<file path="config.mk">
export PLATFORM = asap7
export DESIGN_NAME = dmem_arbiter
export DESIGN_NICKNAME = d
export VERILOG_FILES = /design/src/rtl/dmem_arbiter.sv
export SDC_FILE = /design/constraint.sdc
export NUM_CORES = 1
export LEC_CHECK = 0
export BUFFER_PORTS_ARGS = -buffer_cell BUFx2_ASAP7_75t_R
export CORE_AREA = 1 1 14.5 14.7
export CORNER = BC
export DETAILED_ROUTE_END_ITERATION = 12
export DIE_AREA = 0 0 15.5 15.7
export HOLD_SLACK_MARGIN = 2.0
export PLACE_DENSITY_LB_ADDON = 0.15
export SETUP_SLACK_MARGIN = 30.0
export SYNTH_ARGS = -nofsm -noshare
export SYNTH_HDL_FRONTEND = slang
export SYNTH_SLANG_ARGS = --single-unit
</file>
<file path="constraint.sdc">
# times in ps, capacitances in fF
create_clock -name clk -period 560 [get_ports clk]
set_input_delay 56 -clock clk [delete_from_list [all_inputs] [get_ports clk]]
set_output_delay 56 -clock clk [all_outputs]
set_load 0.5 [all_outputs]
</file>
<file path="src/rtl/dmem_arbiter.sv">
// Two-master arbiter/sequencer for the single-port MIPS32 data memory.
// Define DMEM_ARB_ROUND_ROBIN_EN for round-robin arbitration; default is fixed priority (master 0).
module dmem_arbiter #(
  parameter int unsigned ADDR_W      = 32,
  parameter int unsigned DATA_W      = 32,
  parameter int unsigned MEM_LATENCY = 1
) (
  input  logic              clk,
  input  logic              rst,
  input  logic              m0_req,
  input  logic              m0_we,
  input  logic [ADDR_W-1:0] m0_addr,
  input  logic [DATA_W-1:0] m0_wdata,
  output logic              m0_ack,
  output logic [DATA_W-1:0] m0_rdata,
  input  logic              m1_req,
  input  logic              m1_we,
  input  logic [ADDR_W-1:0] m1_addr,
  input  logic [DATA_W-1:0] m1_wdata,
  output logic              m1_ack,
  output logic [DATA_W-1:0] m1_rdata,
  output logic              mem_write,
  output logic [ADDR_W-1:0] mem_addr,
  output logic [DATA_W-1:0] mem_wdata,
  input  logic [DATA_W-1:0] mem_rdata
);

  typedef enum logic {S_IDLE, S_BUSY} state_t;

  state_t      r_state, w_state_nxt;
  logic [3:0]  r_cnt, w_cnt_nxt;
  logic        r_owner, w_owner_nxt;
  logic        r_is_write, w_is_write_nxt;
  logic        w_any, w_sel, w_done;

  logic              w_mem_write_nxt;
  logic [ADDR_W-1:0] w_mem_addr_nxt;
  logic [DATA_W-1:0] w_mem_wdata_nxt;
  logic              w_ack0_nxt, w_ack1_nxt;
  logic [DATA_W-1:0] w_rd0_nxt, w_rd1_nxt;

  assign w_any  = m0_req | m1_req;
  assign w_done = (r_cnt == 4'(MEM_LATENCY - 1));

`ifdef DMEM_ARB_ROUND_ROBIN_EN
  logic r_last;

  // Under contention the master that did not win last time is granted.
  assign w_sel = (m0_req & m1_req) ? ~r_last : m1_req;

  always_ff @(posedge clk) begin
    if (!rst)
      r_last <= 1'b1;
    else if (r_state == S_IDLE && w_any)
      r_last <= w_sel;
  end
`else
  assign w_sel = ~m0_req;
`endif

  always_ff @(posedge clk) begin
    if (!rst)
      r_state <= S_IDLE;
    else
      r_state <= w_state_nxt;
  end

  always_comb begin
    w_state_nxt = r_state;
    case (r_state)
      S_IDLE: if (w_any)  w_state_nxt = S_BUSY;
      S_BUSY: if (w_done) w_state_nxt = S_IDLE;
      default:            w_state_nxt = S_IDLE;
    endcase
  end

  always_comb begin
    w_mem_write_nxt = 1'b0;
    w_mem_addr_nxt  = mem_addr;
    w_mem_wdata_nxt = mem_wdata;
    w_ack0_nxt      = 1'b0;
    w_ack1_nxt      = 1'b0;
    w_rd0_nxt       = m0_rdata;
    w_rd1_nxt       = m1_rdata;
    w_cnt_nxt       = r_cnt;
    w_owner_nxt     = r_owner;
    w_is_write_nxt  = r_is_write;
    case (r_state)
      S_IDLE: begin
        if (w_any) begin
          w_owner_nxt     = w_sel;
          w_mem_addr_nxt  = w_sel ? m1_addr  : m0_addr;
          w_mem_wdata_nxt = w_sel ? m1_wdata : m0_wdata;
          w_mem_write_nxt = w_sel ? m1_we    : m0_we;
          w_is_write_nxt  = w_sel ? m1_we    : m0_we;
          w_cnt_nxt       = '0;
        end
      end
      S_BUSY: begin
        if (w_done) begin
          if (!r_is_write) begin
            if (r_owner) w_rd1_nxt = mem_rdata;
            else         w_rd0_nxt = mem_rdata;
          end
          w_ack0_nxt      = ~r_owner;
          w_ack1_nxt      = r_owner;
          w_mem_addr_nxt  = '0;
          w_mem_wdata_nxt = '0;
        end else begin
          w_cnt_nxt = r_cnt + 4'd1;
        end
      end
      default: ;
    endcase
  end

  always_ff @(posedge clk) begin
    if (!rst) begin
      mem_write  <= 1'b0;
      mem_addr   <= '0;
      mem_wdata  <= '0;
      m0_ack     <= 1'b0;
      m1_ack     <= 1'b0;
      m0_rdata   <= '0;
      m1_rdata   <= '0;
      r_cnt      <= '0;
      r_owner    <= 1'b0;
      r_is_write <= 1'b0;
    end else begin
      mem_write  <= w_mem_write_nxt;
      mem_addr   <= w_mem_addr_nxt;
      mem_wdata  <= w_mem_wdata_nxt;
      m0_ack     <= w_ack0_nxt;
      m1_ack     <= w_ack1_nxt;
      m0_rdata   <= w_rd0_nxt;
      m1_rdata   <= w_rd1_nxt;
      r_cnt      <= w_cnt_nxt;
      r_owner    <= w_owner_nxt;
      r_is_write <= w_is_write_nxt;
    end
  end

endmodule
</file>
==> reports/qor.yml, run 1 <==
status: "finished clean"
cts_num_sinks: 138
ys_ff_latch: 138
post_drt_wl_per_cell_um: 1.88
syn_area_um2: 98.5
die_w_um: 15.5
cp_max_fo: 64
p_leak_nw: 82.7
finish.utilization_pct: 69.0
cts.hold.buffers_added: 0
first_iter_violations: 202
fillCellCount: 1026
boundaryPins: 297
switchingPower_w: 0.000250
post-route-min-period_ps: 281
dieArea_um2: 243
worstSetupEndpointType: "register"
synthDistinctLibCells: 23
drcViolationCount: 0
synthCells: 825
critPathLaunchType: "register"
diodes: 0
combPwrFrac_pct: 17.8
cts_tree: "done"
numCtsBuffers: 17
cts-resized-gates: 0
viasPerCell: 6.41
swShare_pct: 22.9
core_um2: 182
reg2reg_depth: 4
via_count: 7650
drive_gt1_share_pct: 58.5
cts_setup_buffers: 0
die_h_um: 15.7
reg2reg_to: "m1_rdata[25]$_SDFFE_PN0P_"
worstHoldStart: "mem_rdata[23]"
fin_hold_ws_ps: 15.6
powerDensity_mw_per_mm2: 8740
p_int_w: 0.000845
whs_path_depth: 2
critPathKind: "register to register"
fin_tns_setup_ps: 0
regArea_um2: 40.2
mostFrequentLayoutCell: "BUFx2"
root_buffer: "BUFx4"
maxSlewViolCount: 0
peakVddDrop_mv: 3.36
power_frac_seq_pct: 37.8
fin_skew_ps: 3.02
clockPowerShare_pct: 44.4
path_clk_slew_ps: 12
grt_max_degree: 111
area_growth_pct: 27.2
syn_avg_cell_area_um2: 0.119
drt_first_pass_iters: 3
num_rows: 50
start_util_pct: 54.2
reg2reg_slack_ps: 279
finalHoldViolations: 0
maxCapViolCount: 0
portBuffers: 296
clock_path_buffers: 2
final-setup-viol-count: 0
cp.required_ps: 610
drt-total-wl_um: 2250
grt_overflow_total: 0
ant_nets: 0
min_path_type: "primary input to register"
multi_input_area_um2: 46.9
final_cell_mix: "BUFx2, AND2x2, INVx1, DFFHQNx1"
synth_warnings: 1
nNetsFinal: 1246
fmax_mhz: 3550
place_congestion: 0.554
h-tree-depth: 4
cp.arrival_ps: 331
worst_pin_slew_ps: 251
grt_first_pass_wirelength_um: 3550
ys_seq_area_share_pct: 40.9
dp_hpwl_um: 1590
rsz0062_at_grt: "false"
grt.total_usage_pct: 11.2
grt_pass1_vias: 7437
clock_latency_ps: 60
min_to: "m0_rdata[23]$_SDFFE_PN0P_"
reg2reg_from: "r_state$_SDFF_PN0_"
slew-limit-headroom_pct: 21.6
syn_nets: 991
finalCritPeriodShare_pct: 50.3
==> metrics by stage <==
stage / instance area [um^2] / std cells / setup slack, ps / power, W
6_report: 125 / 1193 / 279 / 0.00110
5_1_grt: 125 / 1193 / 275 / 0.00112
3_3_place_gp: 118 / 1161 / 263 / 0.000620
3_5_place_dp: 118 / 1161 / 263 / 0.000620
2_1_floorplan: 98.5 / 825 / 378 / 0.000563
4_1_cts: 125 / 1193 / 295 / 0.00110
==> synth_stat cells (all sizes together) <==
cell / n / area, um^2
AND2: 195 / 17.1
AND3: 4 / 0.350
AND4: 3 / 0.335
AO21: 67 / 5.86
AO22: 28 / 3.67
AO32: 36 / 4.20
BUF: 67 / 5.26
DFFHQN: 138 / 40.2
INV: 139 / 6.08
NAND2: 34 / 2.97
NAND3: 1 / 0.292
NOR2: 3 / 0.262
NOR3: 1 / 0.160
OA21: 4 / 0.408
OA211: 67 / 7.81
OAI21: 2 / 0.233
OR2: 32 / 2.80
OR3: 3 / 0.292
XNOR2: 1 / 0.160
==> worst max path at each step <==
stage | start | end | depth (start not counted)
after floorplan | r_cnt[0]$_SDFFE_PN0P_ | m0_rdata[0]$_SDFFE_PN0P_ | 5
after detailed placement | m1_req | mem_wdata[0]$_SDFFE_PN0P_ | 6
final | r_state$_SDFF_PN0_ | m1_rdata[25]$_SDFFE_PN0P_ | 4
after global placement | m1_req | mem_wdata[2]$_SDFFE_PN0P_ | 6
after global routing | r_state$_SDFF_PN0_ | m1_rdata[25]$_SDFFE_PN0P_ | 4
after CTS | r_state$_SDFF_PN0_ | m1_rdata[25]$_SDFFE_PN0P_ | 4
==> metal layers <==
metal | vias up | routed length, um | share of wire, % | track usage, %
M7 | - | 0 | 0 | 0
M6 | 0 | 0 | 0 | 0
M5 | 0 | 177 | 7.9 | 5.72
M4 | 176 | 283 | 13 | 5.69
M3 | 518 | 944 | 42 | 19.7
M2 | 3780 | 841 | 37 | 24.6
M1 | 3176 | - | - | -
==> area by class of cell <==
cell class | count | area share [%]
clock inverters | 6 | 0.640
well taps | 100 | 2.33
multi-input cells | 481 | 37.4
repair buffers | 303 | 17.7
inverters | 139 | 4.85
clock buffers | 26 | 4.92
flip-flops and latches | 138 | 32.1
==> power groups by stage <==
stage	registers, W	logic (W)	clock network (W)
floorplan	0.000425	0.000138	0
global placement	0.000425	0.000194	0
detailed placement	0.000426	0.000195	0
CTS	0.000415	0.000196	0.000489
global route	0.000415	0.000205	0.000500
finish	0.000414	0.000195	0.000486
==> critical path, cell delays in order (launching register included) <==
cell and delay, ps:
DFFHQNx1 42, BUFx3 41, NOR2x1 23, NAND3x2 83, OA211x2 42
==> sequential cells by signal, summed over array words and instances (netlist names) <==
register / cells
r_state: 1
m1_ack: 1
mem_wdata: 32
r_owner: 1
m1_rdata: 32
r_is_write: 1
m0_ack: 1
r_cnt: 4
mem_write: 1
m0_rdata: 32
mem_addr: 32
==> cell families (layout without fill, tap and decap cells) <==
| group | count (synthesis) | in the layout | synth area share (%) |
|---|---|---|---|
| AO/OA/AOI/OAI | 204 | 204 | 22.5 |
| flip-flops | 138 | 138 | 40.9 |
| AND/OR/NAND/NOR | 276 | 276 | 24.9 |
| buffers and inverters | 206 | 474 | 11.5 |
| XOR/XNOR | 1 | 1 | 0.163 |
Note: power is estimated with default switching activity, not from simulation.
==> run 2, diff against run 1 <==
--- a/config.mk
+++ b/config.mk
@@ -6,10 +6,10 @@
 export NUM_CORES = 1
 export LEC_CHECK = 0
 export BUFFER_PORTS_ARGS = -buffer_cell BUFx2_ASAP7_75t_R
-export CORE_AREA = 1 1 14.5 14.7
+export CORE_AREA = 1 1 15 15.2
 export CORNER = BC
 export DETAILED_ROUTE_END_ITERATION = 12
-export DIE_AREA = 0 0 15.5 15.7
+export DIE_AREA = 0 0 16 16.2
 export HOLD_SLACK_MARGIN = 2.0
 export PLACE_DENSITY_LB_ADDON = 0.15
 export SETUP_SLACK_MARGIN = 30.0
==> constraint.sdc (replaced) <==
# times in ps, capacitances in fF
create_clock -name clk -period 265 [get_ports clk]
set_input_delay 26.5 -clock clk [delete_from_list [all_inputs] [get_ports clk]]
set_output_delay 26.5 -clock clk [all_outputs]
set_load 0.5 [all_outputs]
==> run 2 against run 1 <==
Compared with the run above: flip-flop and latch count stayed put; cell area grew 5.1%; worst hold slack worse by 11 ps; clock skew is 0.20 ps higher; wire length is 2.0% higher; register-to-register slack worse by 240 ps; clock power grew 97%; first-iteration DRC count increased by 8.9%; critical path depth up 1.
==> reports/qor.yml, run 2 (synthesized netlist as in run 1, its figures left out) <==
status: "finished clean"  # unchanged
nNetsFinal: 1336  # was 1246
grt_pass1_vias: 7749  # was 7437
clock_latency_ps: 61  # was 60 ps
grt_max_degree: 67  # was 111
powerDensity_mw_per_mm2: 17200  # was 8740 mW/mm^2
grt.total_usage_pct: 10.8  # was 11.2%
cts_tree: "done"  # unchanged
cp.arrival_ps: 279  # was 331 ps
numCtsBuffers: 17  # unchanged
core_um2: 196  # was 182 um^2
cp.required_ps: 317  # was 610 ps
slew-limit-headroom_pct: 48.7  # was 21.6%
fmax_mhz: 4410  # was 3550 MHz
route.m4.wl_um: 278  # was 283 um
rsz0062_at_grt: "false"  # unchanged
h-tree-depth: 4  # unchanged
worst_slack_ps: 38.1  # was 279 ps
fin_tns_setup_ps: 0  # unchanged
critPathLaunchType: "register"  # unchanged
post_drt_wl_per_cell_um: 1.78  # was 1.88 um
area_growth_pct: 33.8  # was 27.2%
reg2reg_to: "mem_addr[25]$_SDFFE_PN0P_"  # was m1_rdata[25]$_SDFFE_PN0P_
finalCritPeriodShare_pct: 85.6  # was 50.3%
final_cell_mix: "BUFx2, AND2x2, INVx1, DFFHQNx1"  # unchanged
start_util_pct: 50.3  # was 54.2%
wl_m3_um: 980  # was 944 um
finalHoldViolations: 0  # unchanged
maxSlewViolCount: 0  # unchanged
reg2reg_depth: 5  # was 4
dp_hpwl_um: 1590  # about the same
cts_num_sinks: 138  # unchanged
worst_pin_slew_ps: 164  # was 251 ps
boundaryPins: 297  # unchanged
fin_hold_ws_ps: 4.49  # was 15.6 ps
via_count: 8080  # was 7650
drive_gt1_share_pct: 61.6  # was 58.5%
num_rows: 52  # was 50
post-place-ws_ps: 51.6  # was 263 ps
cts_setup_buffers: 0  # unchanged
portBuffers: 296  # unchanged
wl_m2_um: 873  # was 841 um
drcViolationCount: 0  # unchanged
dieArea_um2: 259  # was 243 um^2
worstSetupEndpointType: "register"  # unchanged
grt_first_pass_wirelength_um: 3690  # was 3550 um
diodes: 0  # unchanged
die_h_um: 16.2  # was 15.7 um
post-route-min-period_ps: 227  # was 281 ps
maxCapViolCount: 0  # unchanged
min_path_type: "primary input to register"  # unchanged
mostFrequentLayoutCell: "BUFx2"  # unchanged
fin_skew_ps: 3.22  # was 3.02 ps
worstHoldStart: "m1_addr[21]"  # was mem_rdata[23]
whs_path_depth: 4  # was 2
reg2reg_slack_ps: 38  # was 279 ps
min_to: "mem_addr[21]$_SDFFE_PN0P_"  # was m0_rdata[23]$_SDFFE_PN0P_
p_leak_nw: 86.6  # was 82.7 nW
first_iter_violations: 220  # was 202
place_congestion: 0.542  # was 0.554
drt_first_pass_iters: 4  # was 3
ant_nets: 0  # unchanged
cp_max_fo: 65  # was 64
reg2reg_from: "r_state$_SDFF_PN0_"  # unchanged
grt_overflow_total: 0  # unchanged
path_clk_slew_ps: 12  # about the same
root_buffer: "BUFx4"  # unchanged
viasPerCell: 6.28  # was 6.41
final-setup-viol-count: 0  # unchanged
clock_path_buffers: 2  # unchanged
peakVddDrop_mv: 5.42  # was 3.36 mV
drt-total-wl_um: 2290  # was 2250 um
die_w_um: 16  # was 15.5 um
critPathKind: "register to register"  # unchanged
run 2: changes by cell type in the layout (fill, tap and decap cells not counted), sizes merged:
cell and change:
BUF +88, INV +2
run 2: what timing repair did:
item | CTS | global route
hold buffers | 78 | 7
endpoints found under the hold margin | 79 | 7
gates resized for setup | 0 | 0
run 2: stage by stage:
stage / utilization [%] / cells / total power [W] / instance area, um^2
after floorplan: - / 825 / 0.00119 / 98.5
after global placement: 60.9 / 1170 / 0.00131 / 119
after detailed placement: 60.9 / 1170 / 0.00131 / 119
after CTS: 67.1 / 1280 / 0.00228 / 131
after global routing: 67.3 / 1287 / 0.00233 / 132
final: 67.3 / 1287 / 0.00227 / 132
run 2: worst max-delay path by stage:
stage / start / end / slack [ps]
floorplan: r_cnt[0]$_SDFFE_PN0P_ / m0_rdata[10]$_SDFFE_PN0P_ / 83
global placement: r_cnt[0]$_SDFFE_PN0P_ / m0_rdata[18]$_SDFFE_PN0P_ / 54
detailed placement: r_state$_SDFF_PN0_ / mem_wdata[29]$_SDFFE_PN0P_ / 52
CTS: r_state$_SDFF_PN0_ / mem_wdata[27]$_SDFFE_PN0P_ / 55
global route: r_state$_SDFF_PN0_ / mem_addr[25]$_SDFFE_PN0P_ / 33
finish: r_state$_SDFF_PN0_ / mem_addr[25]$_SDFFE_PN0P_ / 38
run 2: where the power goes:
group	leakage [nW]	total (W)	switching (W)	internal (W)
Clock	5.89	0.000955	0.000348	0.000607
Combinational	58.2	0.000438	0.000173	0.000265
Sequential	22.5	0.000877	0.0000191	0.000858
run 2: worst max-delay path, stage by stage (launching register included):
cell and delay (ps):
DFFHQNx1 62, INVx1 24, NAND2x1 18, BUFx3 38
AO22x1 31, AND2x2 15
run 2: layer usage:
| layer | share of wire [%] | track usage [%] | vias to the layer above |
|---|---|---|---|
| M1 | - | - | 3355 |
| M2 | 38 | 23.5 | 4039 |
| M3 | 43 | 19.2 | 519 |
| M4 | 12 | 5.71 | 167 |
| M5 | 7.0 | 4.79 | 0 |
| M6 | 0 | 0 | 0 |
| M7 | 0 | 0 | - |
run 2: area by class of cell:
type	instances	area (um^2)
Clock buffer	24	5.45
Clock inverter	8	0.962
Fill cell	1102	63.9
Inverter	139	6.08
Multi-Input combinational cell	481	46.9
Sequential cell	138	40.2
Tap cell	104	3.03
Timing Repair Buffer	393	29.1
